## src/rtl/udp_pkg.sv

```systemverilog
// Shared constants, state encoding and helpers for the UDP receive parser.
package udp_pkg;

    localparam int unsigned UDP_HDR_LEN      = 8;
    localparam logic [15:0] UDP_DEFAULT_PORT = 16'd8080;

    typedef enum logic [1:0] {
        ST_IDLE    = 2'd0,
        ST_HEADER  = 2'd1,
        ST_PAYLOAD = 2'd2,
        ST_DROP    = 2'd3
    } udp_state_e;

    // Increment that sticks at all-ones instead of wrapping.
    function automatic logic [15:0] sat_inc16(input logic [15:0] v);
        return (v == 16'hFFFF) ? v : 16'(v + 16'd1);
    endfunction

endpackage

```

## src/rtl/udp_rx_parser.sv

```systemverilog
// UDP datagram receive parser: strips the 8-byte header, forwards payload for
// LOCAL_PORT, and counts dropped datagrams.
module udp_rx_parser
    import udp_pkg::*;
#(
    parameter logic [15:0] LOCAL_PORT = UDP_DEFAULT_PORT
) (
    input  logic        udp_rx_clk,
    input  logic        reset,
    input  logic        ip_rx_data_valid,
    input  logic [7:0]  ip_rx_data,
    input  logic        ip_rx_sof,
    output logic        app_rx_data_valid,
    output logic [7:0]  app_rx_data,
    output logic [15:0] app_rx_data_length,
    output logic [15:0] app_rx_src_port,
    output logic [15:0] drop_count
);

    localparam logic [15:0] HDR_LEN = 16'(UDP_HDR_LEN);

    udp_state_e  state_q;
    logic [15:0] byte_cnt_q;
    logic [15:0] src_q;
    logic [15:0] dst_q;
    logic [15:0] len_q;
    logic        valid_q;
    logic [7:0]  data_q;
    logic [15:0] app_len_q;
    logic [15:0] app_src_q;
    logic [15:0] drop_q;

    always_ff @(posedge udp_rx_clk) begin
        if (!reset) begin
            state_q    <= ST_IDLE;
            byte_cnt_q <= '0;
            src_q      <= '0;
            dst_q      <= '0;
            len_q      <= '0;
            valid_q    <= 1'b0;
            data_q     <= '0;
            app_len_q  <= '0;
            app_src_q  <= '0;
            drop_q     <= '0;
        end else begin
            valid_q <= 1'b0;
            if (ip_rx_data_valid && ip_rx_sof) begin
                // A new start always wins; DROP was already counted on entry.
                if (state_q == ST_HEADER || state_q == ST_PAYLOAD) begin
                    drop_q <= sat_inc16(drop_q);
                end
                state_q     <= ST_HEADER;
                byte_cnt_q  <= 16'd1;
                src_q[15:8] <= ip_rx_data;
            end else if (ip_rx_data_valid) begin
                unique case (state_q)
                    ST_IDLE: begin
                        byte_cnt_q <= '0;
                    end
                    ST_HEADER: begin
                        byte_cnt_q <= 16'(byte_cnt_q + 16'd1);
                        case (byte_cnt_q[2:0])
                            3'd1: src_q[7:0]  <= ip_rx_data;
                            3'd2: dst_q[15:8] <= ip_rx_data;
                            3'd3: dst_q[7:0]  <= ip_rx_data;
                            3'd4: len_q[15:8] <= ip_rx_data;
                            3'd5: len_q[7:0]  <= ip_rx_data;
                            3'd7: begin
                                byte_cnt_q <= '0;
                                if (len_q < HDR_LEN) begin
                                    state_q <= ST_IDLE;
                                    drop_q  <= sat_inc16(drop_q);
                                end else if (dst_q != LOCAL_PORT) begin
                                    state_q <= (len_q == HDR_LEN) ? ST_IDLE : ST_DROP;
                                    drop_q  <= sat_inc16(drop_q);
                                end else if (len_q == HDR_LEN) begin
                                    state_q <= ST_IDLE;
                                end else begin
                                    state_q   <= ST_PAYLOAD;
                                    app_len_q <= 16'(len_q - HDR_LEN);
                                    app_src_q <= src_q;
                                end
                            end
                            default: ;
                        endcase
                    end
                    ST_PAYLOAD: begin
                        valid_q    <= 1'b1;
                        data_q     <= ip_rx_data;
                        byte_cnt_q <= 16'(byte_cnt_q + 16'd1);
                        if (16'(byte_cnt_q + 16'd1) == app_len_q) begin
                            state_q    <= ST_IDLE;
                            byte_cnt_q <= '0;
                        end
                    end
                    ST_DROP: begin
                        byte_cnt_q <= 16'(byte_cnt_q + 16'd1);
                        if (16'(byte_cnt_q + 16'd1) == 16'(len_q - HDR_LEN)) begin
                            state_q    <= ST_IDLE;
                            byte_cnt_q <= '0;
                        end
                    end
                endcase
            end
        end
    end

    assign app_rx_data_valid  = valid_q;
    assign app_rx_data        = data_q;
    assign app_rx_data_length = app_len_q;
    assign app_rx_src_port    = app_src_q;
    assign drop_count         = drop_q;

endmodule

```

## config.mk

```make
export PLATFORM = ihp-sg13g2
export DESIGN_NAME = udp_rx_parser
export DESIGN_NICKNAME = d
export VERILOG_FILES = /design/src/rtl/udp_pkg.sv /design/src/rtl/udp_rx_parser.sv
export SDC_FILE = /design/constraint.sdc
export NUM_CORES = 1
export LEC_CHECK = 0
export BUFFER_PORTS_ARGS = -buffer_cell sg13g2_buf_2
export CAP_MARGIN = 20
export CORE_ASPECT_RATIO = 0.9
export CORE_MARGIN = 22
export CORE_UTILIZATION = 50
export CTS_BUF_LIST = sg13g2_buf_8
export CTS_CLUSTER_DIAMETER = 80
export CTS_CLUSTER_SIZE = 4
export DETAILED_ROUTE_END_ITERATION = 10
export PLACE_DENSITY = 0.74
export SLEW_MARGIN = 20
export SYNTH_ARGS = -nofsm -noshare
export SYNTH_HDL_FRONTEND = slang
export SYNTH_SLANG_ARGS = --single-unit
```

## constraint.sdc

```tcl
create_clock -name udp_rx_clk -period 4.85 [get_ports udp_rx_clk]
set_input_delay 0.7275 -clock udp_rx_clk [delete_from_list [all_inputs] [get_ports udp_rx_clk]]
set_output_delay 0.7275 -clock udp_rx_clk [all_outputs]
set_load 0.1 [all_outputs]
```

## Word level (Yosys, flattened, before mapping)

Cells that the tools add are included.

- Register bits after elaboration: 123
- Input bits: 12
- Output and inout bits: 57

- $add $sub $neg: 3
- Order comparisons: 1
- Equality and inequality tests: 21
- Muxes and demuxes: 25
- Bitwise gates (word level): 6
- Reduce and logical (&&, ||, !) cells: 21

Operator list:

| cell | number |
|---|---|
| 16-bit two-way mux | 11 |
| 16-bit one-hot mux with 4 select lines | 1 |
| 16-bit by 1-bit adder with 16-bit output (second input constant) | 2 |
| 16-bit == test | 2 |
| 4-bit AND reduction | 5 |
| 16-bit == test (second input constant) | 1 |
| 16-bit by 4-bit == test with 1-bit output (second input constant) | 1 |
| 16-bit by 4-bit less-than comparator with 1-bit output (second input constant) | 1 |
| 16-bit by 13-bit != test with 1-bit output (second input constant) | 1 |
| 16-bit by 4-bit subtractor with 16-bit output (second input constant) | 1 |
| 5-bit AND reduction | 3 |
| 2-bit two-way mux | 7 |
| 3-bit == test (second input constant) | 3 |
| 7-bit AND reduction | 1 |
| 3-bit by 2-bit == test with 1-bit output (second input constant) | 2 |
| 2-bit by 1-bit != test with 1-bit output (second input constant) | 3 |
| 3-bit by 2-bit != test with 1-bit output (second input constant) | 2 |
| 1-bit inverter | 6 |
| 2-bit one-hot mux with 3 select lines | 1 |
| 2-bit nonzero test | 3 |
| 3-bit nonzero test | 2 |
| 1-bit two-way mux | 5 |
| 2-bit == test (second input constant) | 2 |
| 4-bit nonzero test | 1 |
| other kinds (10) | 10 |

## Logic depth before layout (Yosys ltp)

Gate-level depths: netlist of run 1.

- Word-level depth: 8
- Mapped depth: 14

## Worst setup path after synthesis of run 1

Ideal clock, no wire load.

- Path kind: in2reg
- Start: in ip_rx_data_valid
- End: reg drop_q[10] (netlist: drop_count[10])
- Arrival: 1.867 ns
- Required time: 4.726 ns
- Path slack: 2.859 ns
- Stages: 11
- Path buffers: 3
- Path through: buf_1 nand2_1 nand4_1 buf_1 o21ai_1 or3_1 buf_1 nor2_2 nand4_1 xor2_1 nor2_1

- Cells in the longest elaborated chain, start to end: 3
- Elaborated cells on any way between the ends: 8
- Those cells by class: eq/ne: 1; mux: 1; reduce/logical: 6

RTL lines:

| element | line | RTL |
|---|---|---|
| start, declared | udp_rx_parser.sv:10 | `input logic ip_rx_data_valid,` |
| 1-bit logical AND | udp_rx_parser.sv:47 | `if (ip_rx_data_valid && ip_rx_sof) begin` |
| 2-bit by 1-bit != test with 1-bit output (no source line) (tied with other cells) | n/a |  |
| 5-bit AND reduction (no source line) | n/a |  |
| end signal, assigned | udp_rx_parser.sv:50 | `drop_q <= sat_inc16(drop_q);` |
| end signal, assigned | udp_rx_parser.sv:72 | `drop_q <= sat_inc16(drop_q);` |
| end signal, assigned | udp_rx_parser.sv:75 | `drop_q <= sat_inc16(drop_q);` |
| end, declared | udp_rx_parser.sv:31 | `logic [15:0] drop_q;` |

Parallel ways exist; a longest one is shown, timed or not.
A chain may end at the register's enable or synchronous reset.

## Worst setup path in the final report of run 1

- Start: reg byte_cnt_q[2]
- End: reg byte_cnt_q[6]

- Cells in the longest elaborated chain, start to end: 4
- Elaborated cells on any way between the ends: 8
- Those cells by class: add/sub: 1; eq/ne: 3; mux: 4

RTL lines:

| element | line | RTL |
|---|---|---|
| start, declared | udp_rx_parser.sv:23 | `logic [15:0] byte_cnt_q;` |
| start signal, assigned | udp_rx_parser.sv:61 | `byte_cnt_q <= 16'(byte_cnt_q + 16'd1);` |
| start signal, assigned | udp_rx_parser.sv:90 | `byte_cnt_q <= 16'(byte_cnt_q + 16'd1);` |
| start signal, assigned | udp_rx_parser.sv:97 | `byte_cnt_q <= 16'(byte_cnt_q + 16'd1);` |
| 16-bit by 1-bit adder with 16-bit output | n/a |  |
| 16-bit == test (on tied branches) | udp_rx_parser.sv:98, udp_rx_parser.sv:91 |  |
| 16-bit two-way mux (on tied branches) | udp_rx_parser.sv:98, udp_rx_parser.sv:91 |  |
| 16-bit one-hot mux with 4 select lines (*) | udp_rx_parser.sv:56 | `unique case (state_q)` |

Every way passes the cells marked *; elsewhere a longest branch is shown, timed or not.

==> flow_summary.toml, run 1 <==
[yosys]
synth_comb_area_leader = "simple AND/OR/NAND/NOR gates"
ranking_of_synthesized_cells_by_area = "dfrbpq_1 (48%), a21oi_1 (6.4%), nand2_1 (6.0%)"
post_synth_mux_area_share = 0.0172
synthesis.instances = 822
synth-simple-area-share = 0.247
synthDominantAreaCellType = "dfrbpq_1"
synth-xor-area-share = 0.0710
synth-compound-area-share = 0.128
ys_ff_latch = 123
synth_largest_type_area_fraction = 0.475
ys_seq_area_frac = 0.475
syn-cell-area_sq_um = 12700
synth.avg_cell_area_sq_um = 15.4
synth.distinct_cells = 34
yosys_warnings = 1

[timing]
final.min_clock_period_ns = 2.41
drv_fanout = 1
hold_violations = 0
final_max_slew_viol_count = 0
rsz0062_at_grt = "no"
tightestPinTransition_ns = 0.523
fin_skew_ns = 0.00522
setup_violations = 0
final.period_utilization = 0.497
maxClockFrequency_ghz = 0.415
relSlewSlack = 0.791
fin_ws_ns = 2.44
fin_setup_tns_ns = 0

[worst_setup_path]
timing.rr.start = "byte_cnt_q[2]$_SDFFE_PP0P_"
crit_path_start_kind = "flip-flop"
critical_path.slowest_cell = "nor4_2"
cp_data_required_time_ns = 5.03
cp_cell_sequence = "nand4_1 > nor4_2 > xnor2_1 > nor4_1 > nand4_1 > and3_1 > o21ai_1 > buf_1 > nor2_1"
critPathArrivalTime_ns = 2.59
slowest_delay_ns = 0.43
crit_path_max_fanout = 8
r2r.worst_path.cells = 9
critical-path-top-cell-by-count = "nand4_1"
setup.reg_to_reg.worst_slack_ns = 2.44
critPathCaptureType = "flip-flop"
critical_path.reg2reg.endpoint = "byte_cnt_q[6]$_SDFFE_PP0P_"
worst-setup-path-type = "reg -> reg"
critical_path_buf_inv_count = 1
critical-path-top-delay-family = "simple AND/OR/NAND/NOR gates"

[hold_path]
worst_hold_path_type = "reg -> reg"
worstHoldEndpoint = "app_rx_src_port[12]$_SDFFE_PN0P_"
hold-path-cell-count = 2
timing.hold.worst.start = "src_q[12]$_SDFFE_PN0P_"

[layout]
drive_above_1_share = 0.118
area_growth_pct = 19.5
fill_cells = 1333
final_nets = 1060
antenna-diode-count = 0

[clock_tree]
cts-root-buf = "buf_8"
cts_hold_repair.buffers = 0
post-cts-setup-buffers = 0
clock_path_buffers = 3
clk_latency_ns = 0.30
post_cts_resized = 0
clk_pin_slew_ns = 0.02
cts.sink_count = 123
cts-htree-levels = 5
cts-buffers-inserted = 49
cts_tree = "done"

[die]
die_h_microns = 195
design.portCount = 69
coreArea_sq_um = 24700
initial_utilization = 0.514
die_w_microns = 212
num_rows = 39
tap_cells = 0
die_area_sq_um = 41300

[placed_design]
dpl_worst_slack_ns = 2.18
io_buffers = 68
detailedPlacementHpwl_microns = 19200
gp_congestion = 0.526

[global_route]
groute.usage.overall = 0.0831
vias_in_the_first_global_route = 6166
grt.overflow.total = 0
grt_max_degree = 17
initial_antenna_violation_count = 0
first_pass_grt_wire_length_microns = 40100

[detailed_routing]
via_count = 5984
drc = 0
detail_route.first_pass.iterations = 4
drtIter0Drc = 307
via_per_inst = 5.69
drt.antenna.violating_nets = 0
drt-total-wl_microns = 25300
detail_route.wl_per_cell_microns = 24.0

[pwr]
clock_power_share = 0.432
power_density_nw_per_um2 = 167
combinationalPowerShare = 0.020
internal_power_uw = 2130
p_sw_frac = 0.156
power.ir.vdd_worst_uv = 2010
p_leak_uw = 0.664
seq_power_share = 0.548
switching_power_uw = 394
power_uw = 2530

[flow_run]
max_cap_violations = 0

[status]
outcome = "finished with violations"
failing_checks = "fanout limit"
## metrics by stage
stage	utilization	hold WS, ns	cells	cell area (sq um)
after global routing	0.613	0.312	1051	15200
final	0.613	0.292	1051	15200
after CTS	0.613	0.296	1051	15200
after global placement	0.566	0.282	997	14000
after detailed placement	0.566	0.289	997	14000
after floorplan	-	0.273	944	13600
## flip-flops by register name, indices dropped and copies added (netlist names), 8 cells and up
register / count
byte_cnt_q: 16
src_q: 16
app_rx_src_port: 16
app_rx_data_length: 16
drop_count: 16
len_q: 16
app_rx_data: 8
dst_q: 16
## worst max-delay path by stage
stage	startpoint	slack, ns	to	cells past startpoint
floorplan	ip_rx_data_valid	2.86	drop_count[10]$_SDFFE_PN0P_	11
global placement	ip_rx_sof	2.24	app_rx_src_port[5]$_SDFFE_PN0P_	9
detailed placement	ip_rx_sof	2.18	app_rx_src_port[6]$_SDFFE_PN0P_	9
CTS	byte_cnt_q[2]$_SDFFE_PP0P_	2.50	byte_cnt_q[6]$_SDFFE_PP0P_	9
global route	byte_cnt_q[2]$_SDFFE_PP0P_	2.27	byte_cnt_q[6]$_SDFFE_PP0P_	9
finish	byte_cnt_q[2]$_SDFFE_PP0P_	2.44	byte_cnt_q[6]$_SDFFE_PP0P_	9
## power by group through the flow
stage / logic, uW / clock network, uW / registers, uW
finish: 50.8 / 1090 / 1380
detailed placement: 49.0 / 0 / 1390
CTS: 49.3 / 1100 / 1380
global route: 57.9 / 1150 / 1380
floorplan: 33.5 / 0 / 1390
global placement: 49.3 / 0 / 1390
## logic make-up after synthesis
group / Yosys count
other cells: 1
mux: 12
compound gates: 172
xor+xnor: 62
simple gates: 354
flops: 123
buf+inv: 98
## layer usage
metal	wire (microns)	GRT usage
Metal2	12700	0.191
Metal5	59	0
Metal4	815	0.00234
Metal3	11700	0.144
## cell type report
type	instances	area (sq um)	share of cell area
inverters	20	109	0.00719
clock buffers	49	1160	0.0763
tie cells	123	893	0.0589
multi-input cells	600	5870	0.387
clock inverters	5	27.2	0.00180
flip-flops and latches	123	6030	0.398
repair buffers	131	1070	0.0709
## placed cells by master, fill, tap and decap left out, types with 9 or more instances in the layout
master	count
buf_2	68
nand3b_1	9
nand2_1	104
inv_1	25
buf_8	49
nor4_1	11
dfrbpq_1	123
buf_1	63
a22oi_1	11
xnor2_1	39
o21ai_1	63
a21oi_1	89
tiehi	123
xor2_1	23
nand4_1	13
mux2_1	12
and2_1	18
nor3_1	26
nand2b_1	50
nand3_1	32
nor2_1	57
## synthesized netlist by cell type, drive strengths merged
master and number:
a21o 4, a21oi 89, a221oi 5, a22oi 11, and2 18, and3 2, and4 8, buf 78
dfrbpq 123, inv 20, mux2 12, nand2 105, nand2b 50, nand3 32, nand3b 9, nand4 13
nor2 59, nor2b 8, nor3 28, nor4 13, o21ai 63, or2 2, or3 2, or4 5
tiehi 1, xnor2 39, xor2 23
## tightest hold or removal path: stages, from the launching register on
cell      delay, ns
dfrbpq_1       0.17
nand2_1        0.03
a21oi_1        0.05
Note: power is estimated with default switching activity, not from simulation.
==> inputs of run 2 (changes only) <==
- clock period: 4.85 -> 2.5 ns (I/O delays scaled with it)
==> run 2 against run 1 <==
The flow still finishes with violations (fanout limit). Sequential power up 94%. Worst hold slack worse by 0.049 ns. Non-clock buffer count up 3. Register-to-register slack worse by 2.1 ns.
==> flow_summary.toml, run 2 (synthesis results as in run 1) <==
[timing]
fin_setup_tns_ns = 0
rsz0062_at_grt = "no"
maxClockFrequency_ghz = 0.455
final.period_utilization = 0.879
relSlewSlack = 0.769
drv_fanout = 1
final_max_slew_viol_count = 0
setup_violations = 0
final.min_clock_period_ns = 2.20
hold_violations = 0
fin_skew_ns = 0.00991
tightestPinTransition_ns = 0.580

[clock_tree]
cts-buffers-inserted = 49
clk_pin_slew_ns = 0.02
clk_latency_ns = 0.31
cts_tree = "done"
cts-htree-levels = 5
cts-root-buf = "buf_8"
cts_hold_repair.buffers = 0
post-cts-setup-buffers = 0
cts.sink_count = 123
post_cts_resized = 0
clock_path_buffers = 3

[layout]
final_nets = 1063
antenna-diode-count = 0
drive_above_1_share = 0.123
area_growth_pct = 20.0
fill_cells = 1324
commonest_cells_after_routing_fill_and_taps_aside = "dfrbpq_1 (123), tiehi (123), nand2_1 (104), a21oi_1 (89), buf_2 (71)"
stdcell_area_sq_um = 15200

[detailed_routing]
metal4_length_microns = 935
metal3_length_microns = 11500
drt-total-wl_microns = 25500
drc = 0
wl_metal2_microns = 13000
drt.antenna.violating_nets = 0
detail_route.first_pass.iterations = 5
via_count = 6062
drtIter0Drc = 337
detail_route.wl_per_cell_microns = 24.2
via_per_inst = 5.75

[pwr]
power_density_nw_per_um2 = 322
switching_power_uw = 768
internal_power_uw = 4130
p_leak_uw = 0.665
power.ir.vdd_worst_uv = 13600
combinationalPowerShare = 0.020
seq_power_share = 0.547
clock_power_share = 0.433
p_sw_frac = 0.157

[die]
die_w_microns = 212
die_h_microns = 195
initial_utilization = 0.514
die_area_sq_um = 41300
design.portCount = 69
tap_cells = 0
num_rows = 39
coreArea_sq_um = 24700

[global_route]
groute.usage.overall = 0.0832
vias_in_the_first_global_route = 6279
grt.overflow.total = 0
initial_antenna_violation_count = 0
grt_max_degree = 17
first_pass_grt_wire_length_microns = 40500

[worst_setup_path]
crit_path_start = "byte_cnt_q[2]$_SDFFE_PP0P_"
crit_path_start_kind = "flip-flop"
timing.rr.start = "byte_cnt_q[2]$_SDFFE_PP0P_"
critPathArrivalTime_ns = 2.37
crit_path_max_fanout = 8
worst-setup-path-type = "reg -> reg"
r2r.worst_path.cells = 12
cp_data_required_time_ns = 2.68
setup.reg_to_reg.worst_slack_ns = 0.30
critPathCaptureType = "flip-flop"

[hold_path]
hold-path-cell-count = 2
worst_hold_path_type = "in -> reg"
timing.hold.worst.start = "reset"

[status]
failing_checks = "fanout limit"
outcome = "finished with violations"

[placed_design]
gp_congestion = 0.534
placed_area_sq_um = 14000
detailedPlacementHpwl_microns = 19300
io_buffers = 68

[flow_run]
max_cap_violations = 0
## run 2: cell count changes in the layout (fill, tap and decap cells not counted), sizes merged
cell	before	now
buf	180	183
## run 2: cell type report
cell class	count	area, sq um	area share
clock buffers	49	1160	0.0760
clock inverters	5	27.2	0.00179
inverters	20	109	0.00715
multi-input cells	600	5870	0.385
flip-flops and latches	123	6030	0.396
tie cells	123	893	0.0587
repair buffers	134	1140	0.0750
## run 2: path summary, 6_finish.rpt
path,to
max,byte_cnt_q[6]$_SDFFE_PP0P_
min,app_rx_data[7]$_SDFFE_PN0P_
min reg2reg,app_rx_src_port[0]$_SDFFE_PN0P_
max reg2reg,byte_cnt_q[6]$_SDFFE_PP0P_
## run 2: per-layer routing
| metal | GRT usage | vias up | part of all wire |
|---|---|---|---|
| Metal3 | 0.138 | 182 | 0.45 |
| Metal5 | 0 | - | 0.0024 |
| Metal4 | 0.00159 | 7 | 0.037 |
| Metal2 | 0.200 | 2641 | 0.51 |
| Metal1 | - | 3232 | - |
## run 2: stage by stage
stage	instances	setup slack [ns]	total power, uW	hold slack, ns	utilization
after floorplan	944	0.643	2770	0.273	-
after global placement	1000	0.420	2800	0.281	0.568
after detailed placement	1000	0.358	2800	0.291	0.568
after CTS	1054	0.341	4920	0.224	0.616
after global routing	1054	0.155	5030	0.228	0.616
final	1054	0.303	4900	0.243	0.616
## run 2: worst max-delay path, stage by stage (launching register included)
cell and delay, ns:
dfrbpq_1 0.26, nand4_1 0.13, buf_1 0.16, buf_1 0.17, nor2_2 0.20, and2_1 0.15, mux2_1 0.10, and4_1 0.15
nand4_1 0.11, and3_1 0.17, o21ai_1 0.19, buf_1 0.21, nor2_1 0.07
## run 2: power groups by stage
stage | clock network [uW] | logic (uW) | registers, uW
final | 2120 | 98.1 | 2680
after global placement | 0 | 94.7 | 2700
after detailed placement | 0 | 94.8 | 2700
after floorplan | 0 | 64.8 | 2700
after global routing | 2240 | 111 | 2680
after CTS | 2140 | 95.2 | 2680
==> inputs of run 3 (changes only) <==
- CORE_UTILIZATION: 50 -> 45
- PLACE_DENSITY: 0.74 -> 0.68
- TNS_END_PERCENT: not set -> 50
==> run 3 against run 2 <==
The run still ends with fanout limit unresolved. Worst setup slack worse by 0.017 ns. Via count is 3.2% lower. Combinational power hardly changed. Final cell count is 0.28% lower. Power is 0.20% lower. Register-to-register slack worse by 0.02 ns. Count of clock-buffer cells in the layout stayed put. Clock skew is 0.0036 ns lower. Largest cell class unchanged.
==> flow_summary.toml, run 3 (synthesis results as in run 1) <==
[status]
outcome = "finished with violations"
failing_checks = "fanout limit"

[timing]
maxClockFrequency_ghz = 0.452
tightestPinTransition_ns = 0.420
fin_worst_hold_slack_ns = 0.289
relSlewSlack = 0.833
final.period_utilization = 0.886
drv_fanout = 1
final.min_clock_period_ns = 2.21
fin_ws_ns = 0.286
fin_skew_ns = 0.00628
hold_violations = 0
fin_setup_tns_ns = 0
final_max_slew_viol_count = 0
setup_violations = 0
rsz0062_at_grt = "no"

[clock_tree]
clock_path_buffers = 3
clk_latency_ns = 0.30
cts-htree-levels = 5
post-cts-setup-buffers = 0
cts-root-buf = "buf_8"
clk_pin_slew_ns = 0.02
cts.sink_count = 123
post_cts_resized = 0
cts-buffers-inserted = 49
cts_hold_repair.buffers = 0
cts_tree = "done"

[worst_setup_path]
critPathArrivalTime_ns = 2.39
timing.rr.start = "byte_cnt_q[2]$_SDFFE_PP0P_"
crit_path_max_fanout = 8
crit_path_start_kind = "flip-flop"
setup.reg_to_reg.worst_slack_ns = 0.29
r2r.worst_path.cells = 12
critPathCaptureType = "flip-flop"
critical_path.reg2reg.endpoint = "byte_cnt_q[15]$_SDFFE_PP0P_"
worst-setup-path-type = "reg -> reg"
cp_data_required_time_ns = 2.67

[hold_path]
worstHoldEndpoint = "app_rx_src_port[14]$_SDFFE_PN0P_"
worst_hold_path_type = "reg -> reg"
hold-path-cell-count = 2
timing.hold.worst.start = "src_q[14]$_SDFFE_PN0P_"

[global_route]
grt.overflow.total = 0
vias_in_the_first_global_route = 6121
initial_antenna_violation_count = 0
grt_max_degree = 17
groute.usage.overall = 0.0758
first_pass_grt_wire_length_microns = 39800

[detailed_routing]
via_count = 5869
metal4_length_microns = 531
detail_route.wl_per_cell_microns = 24.0
metal3_length_microns = 11800
drt.antenna.violating_nets = 0
detail_route.first_pass.iterations = 4
drt-total-wl_microns = 25300
wl_metal2_microns = 12900
drc = 0
drtIter0Drc = 249
via_per_inst = 5.58

[layout]
commonest_cells_after_routing_fill_and_taps_aside = "dfrbpq_1 (123), tiehi (123), nand2_1 (104), a21oi_1 (89), buf_2 (69)"
fill_cells = 1581
number_of_cells_in_the_finished_layout_apart_from_fillers = 1051
drive_above_1_share = 0.119
final_nets = 1060
antenna-diode-count = 0
area_growth_pct = 19.5

[die]
die_h_microns = 203
coreArea_sq_um = 27400
num_rows = 41
initial_utilization = 0.463
tap_cells = 0
die_w_microns = 221
die_area_sq_um = 44900
design.portCount = 69

[pwr]
p_leak_uw = 0.827
power_uw = 4890
power.ir.vdd_worst_uv = 8010
power_density_nw_per_um2 = 323

[placed_design]
detailedPlacementHpwl_microns = 19100
io_buffers = 68
gp_congestion = 0.513
placed_cells_incl_taps = 997
dpl_worst_slack_ns = 0.334

[flow_run]
max_cap_violations = 0
## run 3: changes by cell type in the layout (fill, tap and decap cells not counted), sizes merged
cell / previous run / this run
buf: 183 / 180
## run 3: worst max path at each step
| stage | from | end | slack, ns | depth (start not counted) |
|---|---|---|---|---|
| after floorplan | app_rx_data_length[3]$_SDFFE_PN0P_ | state_q[0]$_SDFFE_PN0P_ | 0.64 | 11 |
| after global placement | byte_cnt_q[2]$_SDFFE_PP0P_ | byte_cnt_q[15]$_SDFFE_PP0P_ | 0.41 | 12 |
| after detailed placement | byte_cnt_q[2]$_SDFFE_PP0P_ | byte_cnt_q[15]$_SDFFE_PP0P_ | 0.33 | 12 |
| after CTS | byte_cnt_q[2]$_SDFFE_PP0P_ | byte_cnt_q[15]$_SDFFE_PP0P_ | 0.33 | 12 |
| after global routing | state_q[0]$_SDFFE_PN0P_ | app_rx_data_length[13]$_SDFFE_PN0P_ | 0.15 | 11 |
| final | byte_cnt_q[2]$_SDFFE_PP0P_ | byte_cnt_q[15]$_SDFFE_PP0P_ | 0.29 | 12 |
## run 3: worst max-delay path, stage by stage (launching register included)
cell	delay, ns
dfrbpq_1	0.26
nand4_1	0.14
buf_1	0.16
buf_1	0.17
nor3_2	0.20
xor2_1	0.15
a22oi_1	0.07
nor4_1	0.16
nand4_1	0.16
and3_1	0.16
o21ai_1	0.17
buf_1	0.22
nor2_1	0.07
## run 3: layer usage
| layer | global-route usage | share of wire | vias up |
|---|---|---|---|
| Metal5 | 0 | 0 | - |
| Metal4 | 0.000780 | 0.021 | 0 |
| Metal1 | - | - | 3205 |
| Metal2 | 0.174 | 0.51 | 2595 |
| Metal3 | 0.132 | 0.47 | 69 |
## run 3: report_power, final
group | total (uW) | internal, uW | switching [uW]
Sequential | 2680 | 2680 | 4.07
Combinational | 98.3 | 18.6 | 79.7
Clock | 2110 | 1440 | 675
## run 3: layout make-up
cell class                 instances  area (sq um)  share of cell area
clock buffer                      49          1160              0.0763
inverter                          20           109             0.00718
tie                              123           893              0.0589
clock inverter                     5          27.2             0.00180
timing repair buffer             131          1080              0.0710
sequential                       123          6030               0.398
multi-input combinational        600          5870               0.387
## run 3: through the flow
stage	util	instance area, sq um
6_report	0.553	15200
5_1_grt	0.553	15200
4_1_cts	0.553	15200
3_5_place_dp	0.510	14000
3_3_place_gp	0.510	14000
2_1_floorplan	-	13600
